### src/rtl/bit_serial_add_ctrl.sv
// Bit-serial adder controller: latches operands, walks them LSB-first through an
// external 1-bit full adder, and presents the registered sum/carry with a done pulse.
module bit_serial_add_ctrl #(
  parameter int WIDTH = 8
) (
  input  logic             clk,
  input  logic             reset,
  input  logic             start,
  input  logic [WIDTH-1:0] A,
  input  logic [WIDTH-1:0] B,
  input  logic             Cin,
  output logic             fa_A,
  output logic             fa_B,
  output logic             fa_Cin,
  input  logic             fa_S,
  input  logic             fa_Cout,
  output logic             busy,
  output logic             done,
  output logic [WIDTH-1:0] S,
  output logic             Cout
);

  localparam int CW = (WIDTH > 1) ? $clog2(WIDTH) : 1;
  localparam logic [CW-1:0] LAST = CW'(WIDTH - 1);

  typedef enum logic [1:0] {IDLE, RUN, DONE} stateT;

  stateT            state, nextState;
  logic [WIDTH-1:0] aReg, bReg, sumReg, sumNext;
  logic             carryReg;
  logic [CW-1:0]    cnt;

  always_ff @(posedge clk) begin
    if (reset) state <= IDLE;
    else       state <= nextState;
  end

  always_comb begin
    nextState = state;
    fa_A      = 1'b0;
    fa_B      = 1'b0;
    fa_Cin    = 1'b0;
    case (state)
      IDLE: if (start) nextState = RUN;
      RUN: begin
        fa_A   = aReg[cnt];
        fa_B   = bReg[cnt];
        fa_Cin = carryReg;
        if (cnt == LAST) nextState = DONE;
      end
      DONE:    nextState = IDLE;
      default: nextState = IDLE;
    endcase
  end

  always_comb begin
    sumNext      = sumReg;
    sumNext[cnt] = fa_S;
  end

  // Result registers are only loaded on the final bit so S/Cout hold the previous
  // answer while a new addition is still in flight.
  always_ff @(posedge clk) begin
    if (reset) begin
      aReg     <= '0;
      bReg     <= '0;
      sumReg   <= '0;
      carryReg <= 1'b0;
      cnt      <= '0;
      S        <= '0;
      Cout     <= 1'b0;
    end else begin
      case (state)
        IDLE: if (start) begin
          aReg     <= A;
          bReg     <= B;
          carryReg <= Cin;
          sumReg   <= '0;
          cnt      <= '0;
        end
        RUN: begin
          sumReg   <= sumNext;
          carryReg <= fa_Cout;
          if (cnt == LAST) begin
            S    <= sumNext;
            Cout <= fa_Cout;
            cnt  <= '0;
          end else begin
            cnt <= cnt + 1'b1;
          end
        end
        default: ;
      endcase
    end
  end

  assign busy = (state == RUN);
  assign done = (state == DONE);

endmodule

### config.mk
export PLATFORM = asap7
export DESIGN_NAME = bit_serial_add_ctrl
export DESIGN_NICKNAME = d
export VERILOG_FILES = /design/src/rtl/bit_serial_add_ctrl.sv
export SDC_FILE = /design/constraint.sdc
export NUM_CORES = 1
export LEC_CHECK = 0
export BUFFER_PORTS_ARGS = -buffer_cell BUFx2_ASAP7_75t_R
export CORE_MARGIN = 2.5
export CORE_UTILIZATION = 56
export CORNER = WC
export DETAILED_ROUTE_END_ITERATION = 16
export PLACE_DENSITY = 0.92
export SLEW_MARGIN = 10
export SYNTH_ARGS = -nofsm -noshare
export SYNTH_HDL_FRONTEND = slang
export SYNTH_SLANG_ARGS = --single-unit
### constraint.sdc
# times in ps, capacitances in fF
create_clock -name clk -period 450 [get_ports clk]
set_input_delay 22.5 -clock clk [delete_from_list [all_inputs] [get_ports clk]]
set_output_delay 22.5 -clock clk [all_outputs]
set_load 10 [all_outputs]
### asap7_excerpts/config.mk
# Excerpt of asap7/config.mk
# The design's config.mk overrides what is set with ?=.
export DONT_USE_CELLS          = *x1p*_ASAP7* *xp*_ASAP7*
export DONT_USE_CELLS          += SDF* ICG*
export MIN_ROUTING_LAYER       ?= M2
export MIN_CLK_ROUTING_LAYER   ?= M4
export MAX_ROUTING_LAYER       ?= M7
### asap7_excerpts/tech.lef
# Excerpt of asap7/lef/asap7_tech_1x_201209.lef
LAYER M1
  TYPE ROUTING ;
  DIRECTION VERTICAL ;
  PITCH 0.036 ;
  WIDTH 0.018 ;
END M1
LAYER M2
  TYPE ROUTING ;
  DIRECTION HORIZONTAL ;
  WIDTH 0.018 ;
  PITCH 0.045 0.036 ;
END M2
LAYER M3
  TYPE ROUTING ;
  DIRECTION VERTICAL ;
  PITCH 0.036 ;
  WIDTH 0.018 ;
END M3
LAYER M4
  TYPE ROUTING ;
  DIRECTION HORIZONTAL ;
  PITCH 0.048 ;
  WIDTH 0.024 ;
END M4
LAYER M5
  TYPE ROUTING ;
  DIRECTION VERTICAL ;
  PITCH 0.048 ;
  WIDTH 0.024 ;
END M5
LAYER M6
  TYPE ROUTING ;
  DIRECTION HORIZONTAL ;
  PITCH 0.064 ;
  WIDTH 0.032 ;
END M6
LAYER M7
  TYPE ROUTING ;
  DIRECTION VERTICAL ;
  PITCH 0.064 ;
  WIDTH 0.032 ;
  TYPE ROUTING ;
  DIRECTION VERTICAL ;
END M7
# Excerpt of asap7/lef/asap7sc7p5t_28_R_1x_220121a.lef
SITE asap7sc7p5t
  CLASS CORE ;
  SIZE 0.054 BY 0.270 ;
END asap7sc7p5t
### asap7_excerpts/setRC.tcl
# Excerpt of asap7/setRC.tcl
# Resistance in kohm and capacitance in fF, per um of wire. Final timing uses extracted values instead.
set_layer_rc -layer M2 -resistance 4.62311E-02 -capacitance 1.84542E-01
set_layer_rc -layer M3 -resistance 3.63251E-02 -capacitance 1.53955E-01
set_layer_rc -layer M4 -resistance 2.03083E-02 -capacitance 1.89434E-01
set_layer_rc -layer M5 -resistance 1.93005E-02 -capacitance 1.71593E-01
set_layer_rc -layer M6 -resistance 1.18619E-02 -capacitance 1.76146E-01
set_layer_rc -layer M7 -resistance 1.25311E-02 -capacitance 1.47030E-01
set_wire_rc -signal -resistance 3.23151E-02 -capacitance 1.73323E-01
set_wire_rc -clock -resistance 5.13971E-02 -capacitance 1.44549E-01
### asap7_excerpts/cells.lib
/* An excerpt, not the whole library; the values are those that the flow read. It holds, for a
   selection of cell families, the type with the most total area after synthesis (run 1). Some cells
   of the worst setup path after synthesis (run 1) are included. Delay tables are given for some
   arcs of that path. Further tables are examples, with their first few index points only. Units and
   nominal conditions, the same in each file, are given once. Everything else is left out. */
/* asap7/lib/NLDM/asap7sc7p5t_INVBUF_RVT_SS_nldm_220122.lib.gz */
library (asap7sc7p5t_INVBUF_RVT_SS_nldm_211120) {
  delay_model : table_lookup;
  capacitive_load_unit (1,ff);
  leakage_power_unit : "1pW";
  time_unit : "1ps";
  voltage_unit : "1V";
  nom_temperature : 100;
  nom_voltage : 0.63;
  operating_conditions (PVT_0P63V_100C) {
    process : 1;
    temperature : 100;
    voltage : 0.63;
  }
  lu_table_template (delay_template_7x7_x1) {
    variable_1 : input_net_transition;
    variable_2 : total_output_net_capacitance;
  }
  cell (BUFx2_ASAP7_75t_R) {
    area : 0.0729;
    leakage_power () {
      value : 1885.9;
    }
    pin (Y) {
      direction : output;
      function : "A";
      max_capacitance : 92.16;
    }
    pin (A) {
      direction : input;
      capacitance : 0.5065;
    }
  }
  cell (INVx1_ASAP7_75t_R) {
    area : 0.04374;
    pin (Y) {
      direction : output;
      function : "!A";
      max_capacitance : 46.08;
      timing () {
        related_pin : "A";
        timing_sense : negative_unate;
        timing_type : combinational;
        cell_rise (delay_template_7x7_x1) {
          index_1 ("5, 10, 20, 40, 80, 160, 320");
          index_2 ("0.72, 1.44, 2.88, 5.76, 11.52, 23.04, 46.08");
          values ( \
            "9.93603, 14.6233, 23.8787, 42.3144, 79.1168, 152.711, 299.817", \
            "11.7055, 16.4251, 25.6911, 44.1006, 80.8881, 154.471, 301.598", \
            "15.21, 20.0288, 29.3156, 47.7034, 84.4857, 158.116, 305.027", \
            "20.1677, 26.8262, 36.9058, 55.3468, 92.0173, 165.379, 312.396", \
            "26.7299, 36.0015, 49.924, 70.5385, 107.323, 180.453, 327.172", \
            "35.0102, 47.861, 67.3146, 96.2208, 137.845, 211.234, 357.597", \
            "45.5214, 63.2034, 89.6068, 130.32, 188.379, 272.288, 419.513" \
          );
        }
      }
    }
    pin (A) {
      direction : input;
      capacitance : 0.578766;
    }
  }
}
/* asap7/lib/NLDM/asap7sc7p5t_OA_RVT_SS_nldm_211120.lib.gz */
library (asap7sc7p5t_OA_RVT_SS_nldm_211120) {
  lu_table_template (delay_template_7x7_x1) {
    variable_1 : input_net_transition;
    variable_2 : total_output_net_capacitance;
  }
  power_lut_template (power_template_7x7_x1) {
    variable_1 : input_transition_time;
    variable_2 : total_output_net_capacitance;
  }
  cell (OA211x2_ASAP7_75t_R) {
    area : 0.11664;
    leakage_power () {
      value : 2244.72;
    }
    pin (Y) {
      direction : output;
      function : "(A1 * B * C) + (A2 * B * C)";
      max_capacitance : 92.16;
      internal_power () {
        related_pin : "C";
        when : "(!A1 * A2 * B)";
        rise_power (power_template_7x7_x1) {
          index_1 ("5, 10");
          index_2 ("1.44, 2.88, 5.76");
          values ( \
            "0.144204, 0.147983, 0.153356", \
            "0.143526, 0.147316, 0.152739" \
          );
        }
      }
    }
    pin (A1) {
      direction : input;
      capacitance : 0.452518;
    }
    pin (A2) {
      direction : input;
      capacitance : 0.481403;
    }
    pin (B) {
      direction : input;
      capacitance : 0.364942;
    }
    pin (C) {
      direction : input;
      capacitance : 0.375156;
    }
  }
  cell (OA21x2_ASAP7_75t_R) {
    area : 0.10206;
    pin (Y) {
      direction : output;
      function : "(A1 * B) + (A2 * B)";
      max_capacitance : 92.16;
      timing () {
        related_pin : "A1";
        timing_sense : positive_unate;
        timing_type : combinational;
        cell_rise (delay_template_7x7_x1) {
          index_1 ("5, 10, 20, 40, 80, 160, 320");
          index_2 ("1.44, 2.88, 5.76, 11.52, 23.04, 46.08, 92.16");
          values ( \
            "30.1973, 35.9995, 46.1266, 65.0827, 102.224, 176.124, 323.655", \
            "31.7284, 37.5386, 47.669, 66.6202, 103.766, 177.669, 325.215", \
            "35.1807, 40.9632, 51.1013, 70.0567, 107.191, 181.087, 328.617", \
            "41.7221, 47.4843, 57.5448, 76.5011, 113.65, 187.568, 335.124", \
            "52.1148, 57.9889, 68.2096, 87.2238, 124.394, 198.317, 345.894", \
            "66.5878, 72.7347, 82.9906, 102.009, 139.286, 213.206, 360.793", \
            "86.1749, 92.9303, 103.567, 122.737, 159.909, 234.004, 381.746" \
          );
        }
      }
    }
    pin (A1) {
      direction : input;
      capacitance : 0.513005;
    }
    pin (A2) {
      direction : input;
      capacitance : 0.542924;
    }
    pin (B) {
      direction : input;
      capacitance : 0.531608;
    }
  }
}
/* asap7/lib/NLDM/asap7sc7p5t_SEQ_RVT_SS_nldm_220123.lib */
library (asap7sc7p5t_SEQ_RVT_SS_nldm_220123) {
  power_lut_template (passive_power_template_7x1) {
    variable_1 : input_transition_time;
  }
  cell (DFFHQNx1_ASAP7_75t_R) {
    area : 0.2916;
    leakage_power () {
      value : 3148.24;
    }
    pin (QN) {
      direction : output;
      function : "IQN";
      max_capacitance : 46.08;
    }
    pin (CLK) {
      direction : input;
      capacitance : 0.446638;
      internal_power () {
        when : "(!D * !QN)";
        fall_power (passive_power_template_7x1) {
          index_1 ("5, 10");
          values ( \
            "0.451302, 0.449199" \
          );
        }
      }
    }
    pin (D) {
      direction : input;
      capacitance : 0.524726;
    }
    ff (IQN,IQNN) {
      clocked_on : "CLK";
      next_state : "!D";
    }
  }
}
/* asap7/lib/NLDM/asap7sc7p5t_SIMPLE_RVT_SS_nldm_211120.lib.gz */
library (asap7sc7p5t_SIMPLE_RVT_SS_nldm_211120) {
  cell (NAND2x1_ASAP7_75t_R) {
    area : 0.08748;
    leakage_power () {
      value : 1019.9;
    }
    pin (Y) {
      direction : output;
      function : "(!A) + (!B)";
      max_capacitance : 46.08;
    }
    pin (A) {
      direction : input;
      capacitance : 0.924899;
    }
    pin (B) {
      direction : input;
      capacitance : 0.924444;
    }
  }
  cell (OR3x1_ASAP7_75t_R) {
    area : 0.08748;
    leakage_power () {
      value : 1201.74;
    }
    pin (Y) {
      direction : output;
      function : "(A) + (B) + (C)";
      max_capacitance : 46.08;
    }
    pin (A) {
      direction : input;
      capacitance : 0.549179;
    }
    pin (B) {
      direction : input;
      capacitance : 0.510903;
    }
    pin (C) {
      direction : input;
      capacitance : 0.511424;
    }
  }
}
# --- Word level (Yosys, flattened, before mapping) ---
# Index checks and enable logic that the tools add are counted.
op_classes:
  n_lt_le_gt_ge: 2
  n_eq_ne: 5
  n_reduce_logical: 7
  mux: 20
  n_addsub: 1
op_table:
  columns: ["cell", "count"]
  rows:
  - ["one-hot mux 8 bit (2 select lines)", 1]
  - ["bitwise mux 8 bit", 1]
  - ["two-way mux 8 bit", 1]
  - ["AND reduction 2 bit", 4]
  - ["two-way mux 1 bit", 7]
  - ["binary-select mux 1 bit (select 3 bit)", 2]
  - ["two-way mux 3 bit", 2]
  - ["one-hot mux 3 bit (2 select lines)", 1]
  - ["less-than comparator 3 x 4 -> 1 bit, second input constant", 1]
  - ["two-way mux 2 bit", 2]
  - ["one-hot mux 2 bit (2 select lines)", 1]
  - ["adder 3 x 1 -> 3 bit, second input constant", 1]
  - ["demux 1 bit (select 3 bit)", 1]
  - ["equality test 3 bit, second input constant", 1]
  - [">= comparator 3 x 1 -> 1 bit, second input constant", 1]
  - ["equality test 2 x 1 -> 1 bit, second input constant", 1]
  - ["equality test 2 bit, second input constant", 1]
  - ["zero test 2 bit", 1]
  - ["inequality test 2 x 1 -> 1 bit, second input constant", 1]
  - ["inequality test 2 bit, second input constant", 1]
  - ["one-hot mux 1 bit (2 select lines)", 1]
  - ["nonzero test 2 bit", 1]
  - ["logical AND 1 bit", 1]
totals:
  output_inout_bits: 14
  elab_cells: 43
  register_bits: 39
  in_bits: 22

# --- Longest topological paths before layout ---
# Gate-level depths: netlist (run 1).
logic_depth:
  ltp_word: 6
  mapped_depth: 6

# --- Worst setup path after synthesis (run 1) ---
# No wires, ideal clock.
synth_path:
  path_type: "register -> output"
  from: "register state[0]"
  to: "output fa_A"
  path_buffers: 0
  path_slack_ps: 53.5
  stages_incl_launch_ff: 6
  t_required_ps: 427.5
  t_arrival_ps: 374.0
  path_cell_list: "DFFHQNx1 > INVx2 > NAND2x2 > INVx1 > AO32x1 > OA21x2"
synth_between:
  elab_chain_len: 2
synth_lines:
  columns: ["element", "line", "text"]
  rows:
  - ["from (decl)", "28", "stateT state, nextState;"]
  - ["from (signal assigned)", "35", "else state <= nextState;"]
  - ["equality test 2 x 1 -> 1 bit", null, null]
  - ["named net busy", "17", "output logic busy,"]
  - ["two-way mux 1 bit", "43", "case (state)"]
  - ["to (decl)", "12", "output logic fa_A,"]
# The timed path passes the listed nets, and every way through them passes these cells.

# --- Worst setup path after layout (run 1) ---
layout_path:
  from: "register cnt[1]"
  to: "output fa_B"
layout_between:
  elab_chain_len: 3
layout_lines:
  columns: ["element", "line", "text"]
  rows:
  - ["from (decl)", "31", "logic [CW-1:0] cnt;"]
  - ["from (signal assigned)", "89", "cnt <= cnt + 1'b1;"]
  - ["binary-select mux 1 bit (select 3 bit)", "47", "fa_B = bReg[cnt];"]
  - ["two-way mux 1 bit (implied by the code)", "47", null]
  - ["two-way mux 1 bit", "43", null]
  - ["to (decl)", "13", "output logic fa_B,"]
# No other way between the ends. The select of a mux whose other input is x is not followed.

# --- Cells and area after synthesis (run 1), for the excerpt's cell types ---
synth_cell_usage:
  columns: ["lib_cell", "count", "total_area_um2"]
  rows:
  - ["DFFHQNx1", 38, 11.081]
  - ["OA211x2", 21, 2.449]
  - ["BUFx2", 24, 1.750]
  - ["NAND2x1", 14, 1.225]
  - ["OR3x1", 14, 1.225]
  - ["INVx1", 26, 1.137]
  - ["OA21x2", 5, 0.510]
  - ["types not in the excerpt (20)", 73, 7.932]
  - ["total", 215, 27.308]

# --- Worst setup path after synthesis (run 1), arc by arc ---
# No wires, ideal clock.
synth_path_start:
  path_type: "register -> output"
  launch_clk_at_ps: 0.0
synth_path_arcs:
  columns: ["lib_cell", "pins", "edges", "input_slew_ps", "fanout", "load_cap_fF", "arc_delay_ps", "out_arrival_ps"]
  rows:
  - ["DFFHQNx1", "CLK -> QN", "rise -> fall", 0.0, 6, 3.60, 93.3, 93.3]
  - ["INVx2", "A -> Y", "fall -> rise", 61.6, 6, 4.42, 37.4, 130.7]
  - ["NAND2x2", "A -> Y", "rise -> fall", 46.0, 7, 5.17, 29.2, 159.9]
  - ["INVx1", "A -> Y", "fall -> rise", 46.3, 3, 10.83, 90.1, 250.0]
  - ["AO32x1", "A2 -> Y", "rise -> rise", 157.7, 1, 0.51, 58.6, 308.5]
  - ["OA21x2", "A1 -> Y", "rise -> rise", 21.3, 1, 10.00, 65.5, 374.0]
synth_capture:
  t_arrival_ps: 374.0
  t_required_ps: 427.5
  path_slack_ps: 53.5

==> metrics.log, run 1 <==
INFO  metric worst_hold_slack = about 7.5 ps
INFO  metric yosys.area.top_type_share = 0.406
INFO  metric final-max-slew-violation-count = 0
INFO  metric synth_seq_area_share = 0.406
INFO  metric post_synth_most_frequent_cells = 38 x DFFHQNx1, 26 x INVx1, 24 x BUFx2, 21 x OA211x2, 15 x OAI22x1
INFO  metric grt-ovfl-total = 0
INFO  metric num-fill-cells = ~240
INFO  metric cp_slowest_stage_delay = around 110 ps
INFO  metric final_standard_cell_area_without_fillers = 31.6 sq um
INFO  metric min-delay-path-class = in -> reg
INFO  metric synth_area = approximately 27 sq um
INFO  metric rsz0062_at_grt = true
INFO  metric cts_sinks = 38
INFO  metric post_layout_nets = roughly 270
INFO  metric antenna_cells = 0
INFO  metric p_seq_frac = 0.557
INFO  metric postSynthRegisterBits = 38
INFO  metric final_report_hold_violation_count = 0
INFO  metric gp_routability_congestion = between 0.4 and 0.5
INFO  metric root_buffer = BUFx2
INFO  metric io-pin-count = 36
INFO  metric buffers_inverters_on_critical_path = 2
INFO  metric detail_route.vias_per_cell = between 6 and 7
INFO  metric drt_iter0_drc = approximately 60
INFO  metric ff_latch_area = roughly 11 sq um
INFO  metric die_h = 12.0 microns
INFO  metric finalClockSkew = between 7 and 8 ps
INFO  metric ant_nets = 0
INFO  metric synth_warn = 1
INFO  metric synth_top_cells_by_area = DFFHQNx1 41%, OA211x2 9.0%, OAI22x1 8.0%
INFO  metric cts-root-to-sink-buffers = 2
INFO  metric worstSetupPathType = reg -> out
INFO  metric postSynthNetCount = approximately 240
INFO  metric timing.setup.tns = 0 ps
INFO  metric coreArea = 46.7 sq um
INFO  metric crit_path_start_kind = flip-flop
INFO  metric crit_path_top_delay_cell = DFFHQNx1
INFO  metric critical-path-top-delay-family = flip-flops
INFO  metric die_area = 144 sq um
INFO  metric highest-signal-layer = M5
INFO  metric yosys.cell_count.top_type = DFFHQNx1
INFO  metric dieWidth = about 12 microns
INFO  metric grt_use_total = 0.0440
INFO  metric crit_path_frequent_cell = BUFx6f
INFO  metric synthArstFlopShare = 0
INFO  metric htree_num_levels = 2
INFO  metric syn-mean-instance-area = ~0.13 sq um
INFO  metric final_report_setup_violation_count = 0
INFO  metric netlist.top_cell.by_area = DFFHQNx1
INFO  metric path_cells = BUFx6f, NAND2x1, OA211x2, OR4x1, AND2x2, BUFx6f
INFO  metric vdd_ir_drop_max = 1320 uV
INFO  metric achievable-frequency = 2250 MHz
INFO  metric sw_frac_of_total = 0.281
INFO  metric wire_length_on_m2 = roughly 190 microns
INFO  metric post-route-min-period = roughly 440 ps
INFO  metric critPathArrivalTime = between 400 and 500 ps
INFO  metric worst_setup_hold_path_clk_slew = approximately 55 ps
INFO  metric dp_hpwl = roughly 380 microns
INFO  metric power_switching = 0.0425 mW
INFO  metric postRouteWirelength = 533 microns
INFO  metric power_per_cell_area = 4790 nW/um^2
INFO  metric route.m3.wl = 257 microns
INFO  metric p_leak = around 400 nW
INFO  metric clk_latency = 81 ps
INFO  metric m4_wirelength = 52 microns
INFO  metric drv_cap = 0
INFO  metric tritoncts.num_buffers = 5
INFO  metric yosys.cell_types.count = 27
INFO  metric multi_input_logic_area = 12.5 sq um
INFO  metric crit_path_max_fanout = 6
INFO  metric tritoncts_clock_tree = built
INFO  metric clock_network_fraction_of_total_power = 0.266
INFO  metric post_synth_inst_count = about 220
INFO  metric combinationalPowerShare = 0.177
INFO  metric postSynth.topFlopCell = DFFHQNx1
INFO  metric max-slew-margin-rel = 0.394
INFO  metric worstPathRequired = 428 ps
INFO  metric wire_per_inst = roughly 1.8 microns
INFO  metric final_layout_size_suffix_gt1_frac = 0.443
INFO  metric outcome = finished, final reports clean
INFO  metric placed_cell_area = about 30 sq um
INFO  metric initial_utilization = 0.585
INFO  metric post-route-drc-count = 0
INFO  metric drt_first_pass_iters = 4
INFO  metric pin_count_of_the_biggest_net_entering_global_routing = 26
INFO  metric num_vias = 1972
INFO  metric actual_slew_at_the_worst_max_slew_pin = about 190 ps
INFO  metric wire_length_of_the_first_global_routing_pass = about 850 microns
INFO  metric placementRows = 25
INFO  metric internal-power = 0.108 mW
INFO  metric layout_worst_path_cycle_share = 0.987
INFO  metric grt_pass1_vias = 1827
INFO  metric port_buffers = 35
INFO  metric flow.area_growth_from_synthesis = 15.8%
INFO  metric endpoint_kind = output pin
==> sequential cells by signal (all words and copies together), names as in the netlist <==
signal	flops
cnt	3
Cout	1
state	2
bReg	8
aReg	8
S	8
carryReg	1
sumReg	7
==> power by group through the flow <==
stage               combinational, mW  sequential, mW  clock [mW]
global route                   0.0279          0.0846      0.0425
floorplan                      0.0229          0.0876           0
detailed placement             0.0235          0.0878           0
global placement               0.0233          0.0878           0
finish                         0.0268          0.0844      0.0403
CTS                            0.0261          0.0843      0.0403
==> tightest hold or removal path, delay by kind of cell <==
| family | cells | cell delay, ps |
|---|---|---|
| AO/OA/AOI/OAI | 2 | 46 |
| AND/OR/NAND/NOR | 1 | 27 |
| buffers and inverters | 1 | 21 |
==> metal layers <==
metal  up-vias  track usage
M1         795            -
M2        1021       0.0890
M3         125       0.0841
M4          31       0.0159
M5           0       0.0259
M6           0            0
M7           -            0
==> layout by cell type (no fill, tap or decap) <==
master,instances
BUFx2,58
DFFHQNx1,38
INVx1,24
OA211x2,21
OAI22x1,15
OR3x1,14
NAND2x1,13
AO21x1,12
OR2x2,8
NOR2x1,6
OA21x2,5
AND4x1,5
INVx2,4
INVx3,4
AND3x1,4
OAI21x1,3
BUFx3,3
BUFx6f,3
NAND2x2,2
AND2x2,2
AOI21x1,2
OR4x1,1
AND5x1,1
AO221x1,1
AO32x1,1
OR3x2,1
AOI211x1,1
BUFx4f,1
==> kinds of logic after synthesis <==
kind of cell,Yosys count,share of synthesized area
AO/OA/AOI/OAI,61,0.264
buffers and inverters,59,0.140
flip-flops,38,0.406
AND/OR/NAND/NOR,57,0.190
==> metrics by stage <==
stage / setup WS [ps] / std cells / power (mW) / utilization
after floorplan: 53.5 / 215 / 0.111 / -
after global placement: 58.4 / 275 / 0.111 / 0.625
after detailed placement: 50.7 / 275 / 0.111 / 0.625
after CTS: 0.0380 / 300 / 0.151 / 0.669
after global routing: -5.55 / 303 / 0.155 / 0.678
final: 5.68 / 303 / 0.151 / 0.678
==> timing repair <==
action | 4_1_cts | 5_1_grt
setup buffers | 3 | 1
hold buffers | 14 | 0
resized for setup | 9 | 7
hold endpoints to repair | 13 | 0
gates cloned | 0 | 2
endpoints found under the setup margin | 2 | 2
pin swaps | 0 | 1
==> final timing paths <==
| check | from | end | slack [ps] | cells after the start |
|---|---|---|---|---|
| worst max register to register | state[1] | bReg[2] | 26 | 6 |
| worst min register to register | S[6] | S[6] | 76 | 1 |
| worst max-delay path | cnt[1] | fa_B | 6 | 6 |
| worst min-delay path | start | sumReg[3] | 7 | 4 |
==> cell type report <==
type                       count  area share
timing repair buffer          59       0.144
multi-input combinational    118       0.394
clock buffer                   6      0.0152
clock inverter                 2     0.00461
sequential                    38       0.351
inverter                      30      0.0452
tap                           50      0.0461
Power figures use the tool's default switching activity.
==> inputs of run 2 (changes only) <==
--- a/config.mk
+++ b/config.mk
@@ -6,7 +6,7 @@
 export NUM_CORES = 1
 export LEC_CHECK = 0
 export BUFFER_PORTS_ARGS = -buffer_cell BUFx2_ASAP7_75t_R
-export CORE_MARGIN = 2.5
+export CORE_MARGIN = 3
 export CORE_UTILIZATION = 56
 export CORNER = WC
 export DETAILED_ROUTE_END_ITERATION = 16
==> metrics.log, run 2 (same netlist as run 1, synthesis figures left out) <==
INFO  metric outcome = finished, final reports clean
INFO  metric flow.area_growth_from_synthesis = 16.6%
INFO  metric timing.setup.tns = 0 ps
INFO  metric cp_slowest_stage_delay = 97 ps
INFO  metric finalClockSkew = just under 9 ps
INFO  metric route.m3.wl = between 200 and 300 microns
INFO  metric htree_num_levels = 2
INFO  metric wire_per_inst = around 1.8 microns
INFO  metric layout.cells.most_common_list = 61 x BUFx2, 38 x DFFHQNx1, 24 x INVx1
INFO  metric pin_count_of_the_biggest_net_entering_global_routing = 26
INFO  metric critPathArrivalTime = between 400 and 500 ps
INFO  metric crit_path_start_kind = flip-flop
INFO  metric coreArea = 44.8 sq um
INFO  metric grt_use_total = 0.0415
INFO  metric crit_path_max_fanout = 12
INFO  metric die_h = 13.0 microns
INFO  metric post_layout_nets = 277
INFO  metric post-route-drc-count = 0
INFO  metric cts-root-to-sink-buffers = 2
INFO  metric path_cells = BUFx6f, NAND2x1, OA211x2, OR4x1, AND2x2, BUFx6f
INFO  metric final-max-slew-violation-count = 0
INFO  metric num-fill-cells = about 240
INFO  metric layout_top_registers = S (8), aReg (8), bReg (8)
INFO  metric postRouteWirelength = around 560 microns
INFO  metric dieWidth = 13.0 microns
INFO  metric layout_worst_path_cycle_share = 0.984
INFO  metric post-route-min-period = ~440 ps
INFO  metric vdd_ir_drop_max = ~1200 uV
INFO  metric wire_length_of_the_first_global_routing_pass = approximately 890 microns
INFO  metric final_report_setup_violation_count = 0
INFO  metric achievable-frequency = approximately 2300 MHz
INFO  metric final_layout_size_suffix_gt1_frac = 0.449
INFO  metric max-slew-margin-rel = 0.378
INFO  metric initial_utilization = 0.610
INFO  metric power.total = approximately 0.16 mW
INFO  metric wire_length_on_m2 = between 150 and 200 microns
INFO  metric ff_latch_area = 11.1 sq um
INFO  metric antenna_cells = 0
INFO  metric power_per_cell_area = 4870 nW/um^2
INFO  metric drt_iter0_drc = 63
INFO  metric grt_pass1_vias = roughly 1800
INFO  metric grt-ovfl-total = 0
INFO  metric root_buffer = BUFx2
INFO  metric drt_first_pass_iters = 3
INFO  metric placementRows = 24
INFO  metric actual_slew_at_the_worst_max_slew_pin = 199 ps
INFO  metric m4_capacity_usage_during_global_routing = 0.0276
INFO  metric min-delay-path-class = in -> reg
INFO  metric endpoint_kind = output pin
INFO  metric dp_hpwl = 412 microns
INFO  metric use_m3 = 0.0793
INFO  metric tritoncts_clock_tree = built
INFO  metric tritoncts.num_buffers = 5
INFO  metric final_report_hold_violation_count = 0
INFO  metric crit_path_frequent_cell = BUFx6f
INFO  metric reg2regPathDepth = 6
INFO  metric detail_route.vias_per_cell = roughly 6.6
INFO  metric ant_nets = 0
INFO  metric p_leak = slightly above 400 nW
INFO  metric die_area = around 170 sq um
INFO  metric dp_slack = ~46 ps
INFO  metric crit_path_top_delay_cell = DFFHQNx1
INFO  metric most_used_routing_layer = M3
INFO  metric postLayoutSetupSlackWorst = roughly 7.3 ps
INFO  metric multi_input_logic_area = 12.5 sq um
INFO  metric m4_wirelength = a little under 80 microns
INFO  metric io-pin-count = 36
INFO  metric gp_routability_congestion = 0.482
INFO  metric worst_setup_hold_path_clk_slew = 55 ps
INFO  metric drv_cap = 0
INFO  metric layout.cells.most_common = BUFx2
INFO  metric worst_hold_path.num_cells = 4
INFO  metric port_buffers = 35
INFO  metric cts_sinks = 38
INFO  metric worstPathRequired = 428 ps
INFO  metric use_m2 = 0.0751
INFO  metric rsz0062_at_grt = true
INFO  metric num_vias = 2003
INFO  metric clk_latency = 81 ps
INFO  metric worstSetupPathType = reg -> out
-- run 2: cell types whose count changed in the layout (fill, tap and decap cells not counted), sizes merged --
cell	previous run	this run
BUF	65	70
INV	32	30
-- run 2: routing by layer --
metal  share of wire  vias to the layer above
M4              0.14                       32
M7                 0                        -
M3              0.46                      132
M1                 -                      801
M5             0.075                        0
M2              0.32                     1038
M6                 0                        0
-- run 2: cell type report --
class	count	area share
sequential	38	0.348
timing repair buffer	62	0.150
multi-input combinational	118	0.391
tap	48	0.0440
inverter	30	0.0444
clock buffer	8	0.0224
-- run 2: stage by stage --
stage / instances / hold slack, ps / util / cell area (sq um)
6_report: 304 / 7.46 / 0.711 / 31.8
5_1_grt: 304 / 0.473 / 0.711 / 31.8
4_1_cts: 301 / 5.14 / 0.704 / 31.5
3_5_place_dp: 276 / 56.5 / 0.655 / 29.3
3_3_place_gp: 276 / 56.3 / 0.655 / 29.3
2_1_floorplan: 215 / 13.8 / - / 27.3
-- run 2: critical path: cells and delay by family (launching register included) --
kind	cells	cell delay [ps]
flip-flops	1	97
AO/OA/AOI/OAI	1	54
buffers and inverters	2	76
AND/OR/NAND/NOR	3	109
-- run 2: final timing paths --
check | startpoint | end | slack (ps)
min | reset | sumReg[3] | 7
min reg2reg | S[1] | S[1] | 77
max | cnt[1] | fa_B | 7
max reg2reg | state[1] | aReg[0] | 34
-- run 2: where the power goes --
part | switching, mW | internal, mW | leakage, nW
clock | 0.0255 | 0.0183 | 10.4
combinational | 0.0139 | 0.0129 | 292
sequential | 0.00210 | 0.0821 | 101
total | 0.0415 | 0.113 | 403
-- run 2: repair_timing --
action | CTS | global route
endpoints found under the setup margin | 2 | 2
gates resized for setup | 10 | 3
setup buffers | 4 | 3
hold endpoints to repair | 13 | 0
hold buffers | 13 | 0
==> inputs of run 3 (changes only) <==
--- a/config.mk
+++ b/config.mk
@@ -6,10 +6,11 @@
 export NUM_CORES = 1
 export LEC_CHECK = 0
 export BUFFER_PORTS_ARGS = -buffer_cell BUFx2_ASAP7_75t_R
-export CORE_MARGIN = 3
+export CORE_MARGIN = 1
 export CORE_UTILIZATION = 56
 export CORNER = WC
 export DETAILED_ROUTE_END_ITERATION = 16
+export HOLD_SLACK_MARGIN = 8.0
 export PLACE_DENSITY = 0.92
 export SLEW_MARGIN = 10
 export SYNTH_ARGS = -nofsm -noshare
==> metrics.log, run 3 (same netlist as run 1, synthesis figures left out) <==
INFO  metric outcome = finished, final reports clean
INFO  metric numPlacedInstances = 277
INFO  metric clk_latency = 80 ps
INFO  metric actual_slew_at_the_worst_max_slew_pin = between 150 and 200 ps
INFO  metric ant_nets = 0
INFO  metric rsz0062_at_grt = true
INFO  metric final_layout_size_suffix_gt1_frac = 0.462
INFO  metric reg2regPathDepth = 5
INFO  metric crit_path_max_fanout = 13
INFO  metric htree_num_levels = 2
INFO  metric achievable-frequency = 2260 MHz
INFO  metric layout.cells.most_common = BUFx2
INFO  metric grt-ovfl-total = 0
INFO  metric flow.area_growth_from_synthesis = 19.2%
INFO  metric coreArea = between 40 and 50 sq um
INFO  metric detail_route.vias_per_cell = ~6.6
INFO  metric max-slew-margin-rel = 0.406
INFO  metric reg2reg_slack = 29 ps
INFO  metric grt_pass1_vias = between 1500 and 2000
INFO  metric placementRows = 25
INFO  metric initial_utilization = 0.585
INFO  metric destination_of_the_worst_register_to_register_timing_path = aReg[0]
INFO  metric worst_hold_path.num_cells = 3
INFO  metric dp_slack = between 40 and 50 ps
INFO  metric min-delay-path-class = in -> reg
INFO  metric p_leak = 415 nW
INFO  metric placed_cell_area = approximately 29 sq um
INFO  metric drv_cap = 0
INFO  metric drt_iter0_drc = 15
INFO  metric endpoint_kind = output pin
INFO  metric final_standard_cell_area_without_fillers = 32.5 sq um
INFO  metric wire_length_of_the_first_global_routing_pass = 791 microns
INFO  metric port_buffers = 35
INFO  metric postLayoutSetupSlackWorst = about 7.7 ps
INFO  metric grt_use_total = 0.0774
INFO  metric postRouteWirelength = around 500 microns
INFO  metric antenna_cells = 0
INFO  metric post-route-min-period = 442 ps
INFO  metric tritoncts.num_buffers = 5
INFO  metric final-max-slew-violation-count = 0
INFO  metric vdd_ir_drop_max = 1580 uV
INFO  metric wire_length_on_m2 = between 150 and 200 microns
INFO  metric reg_to_reg_startpoint = state[1]
INFO  metric final_report_hold_violation_count = 0
INFO  metric cts_sinks = 38
INFO  metric post-route-drc-count = 0
INFO  metric worst_setup_hold_path_clk_slew = 58 ps
INFO  metric instances_no_fill = between 300 and 400
INFO  metric io-pin-count = 36
INFO  metric worstHoldStart = Cin
INFO  metric power.total = approximately 0.17 mW
INFO  metric num_vias = slightly above 2000
INFO  metric layout.cells.most_common_list = 67 x BUFx2, 38 x DFFHQNx1, 24 x INVx1
INFO  metric critPathArrivalTime = roughly 420 ps
INFO  metric worstSetupPathType = reg -> out
INFO  metric cts-root-to-sink-buffers = 2
INFO  metric drt_first_pass_iters = 3
INFO  metric power_per_cell_area = between 5000 and 6000 nW/um^2
INFO  metric m4_wirelength = roughly 50 microns
INFO  metric die_h = 8.98 microns
INFO  metric root_buffer = BUFx2
INFO  metric worstPathRequired = ~430 ps
INFO  metric layout_worst_path_cycle_share = 0.983
INFO  metric whs_endpoint = carryReg
INFO  metric num-fill-cells = 234
INFO  metric finalClockSkew = 8.83 ps
INFO  metric final_report_setup_violation_count = 0
INFO  metric layout_top_registers = S (8), aReg (8), bReg (8)
INFO  metric highest-signal-layer = M5
INFO  metric die_area = about 81 sq um
INFO  metric crit_path_start_kind = flip-flop
INFO  metric tritoncts_clock_tree = built
INFO  metric post_layout_nets = 281
INFO  metric pin_count_of_the_biggest_net_entering_global_routing = 26
INFO  metric gp_routability_congestion = ~0.48
INFO  metric dp_hpwl = 348 microns
INFO  metric dieWidth = approximately 9 microns
INFO  metric route.m3.wl = roughly 240 microns
INFO  metric worst_hold_slack = approximately 13 ps
INFO  metric wire_per_inst = 1.60 microns
[run 3: power by group]
part,internal (mW),switching (mW)
Sequential,0.0822,0.00226
Clock,0.0288,0.0267
Combinational,0.0136,0.0142
Total,0.125,0.0431
[run 3: repair_timing]
action | CTS | global route
pin swaps | 0 | 2
setup buffers | 3 | 0
setup endpoints to repair | 2 | 2
hold buffers | 16 | 6
gates resized for setup | 6 | 10
hold endpoints to repair | 13 | 6
[run 3: critical path: stages (launching register included)]
cell,delay [ps]
DFFHQNx1,95
BUFx6f,45
NAND2x2,16
OA211x2,54
OR4x1,56
AND2x2,36
BUFx6f,35
[run 3: routing by layer]
| metal | vias to the layer above | GRT usage |
|---|---|---|
| M1 | 809 | - |
| M5 | 0 | 0.0335 |
| M6 | 0 | 0 |
| M3 | 128 | 0.154 |
| M4 | 31 | 0.0304 |
| M2 | 1064 | 0.159 |
| M7 | - | 0 |
[run 3: how the worst max path moves through the flow]
stage                   from       to  slack [ps]  cells after the start
floorplan           state[0]     fa_A          53                      5
detailed placement  state[1]  aReg[0]          49                      4
global route          cnt[1]     fa_B          -8                      6
finish                cnt[1]     fa_B           8                      6
CTS                   cnt[0]     fa_A         0.2                      5
global placement    state[1]  aReg[0]          57                      4
[run 3: layout make-up]
class	instances	area, sq um	share of cell area
Clock buffer	7	0.875	0.0269
Clock inverter	1	0.0729	0.00224
Inverter	30	1.43	0.0439
Multi-Input combinational cell	118	12.5	0.384
Sequential cell	38	11.1	0.341
Tap cell	50	1.46	0.0448
Timing Repair Buffer	66	5.12	0.157
[run 3: metrics by stage]
stage | util | setup TNS (ps)
floorplan | - | 0
CTS | 0.682 | 0
detailed placement | 0.628 | 0
global route | 0.698 | -7.70
finish | 0.698 | 0
global placement | 0.628 | 0
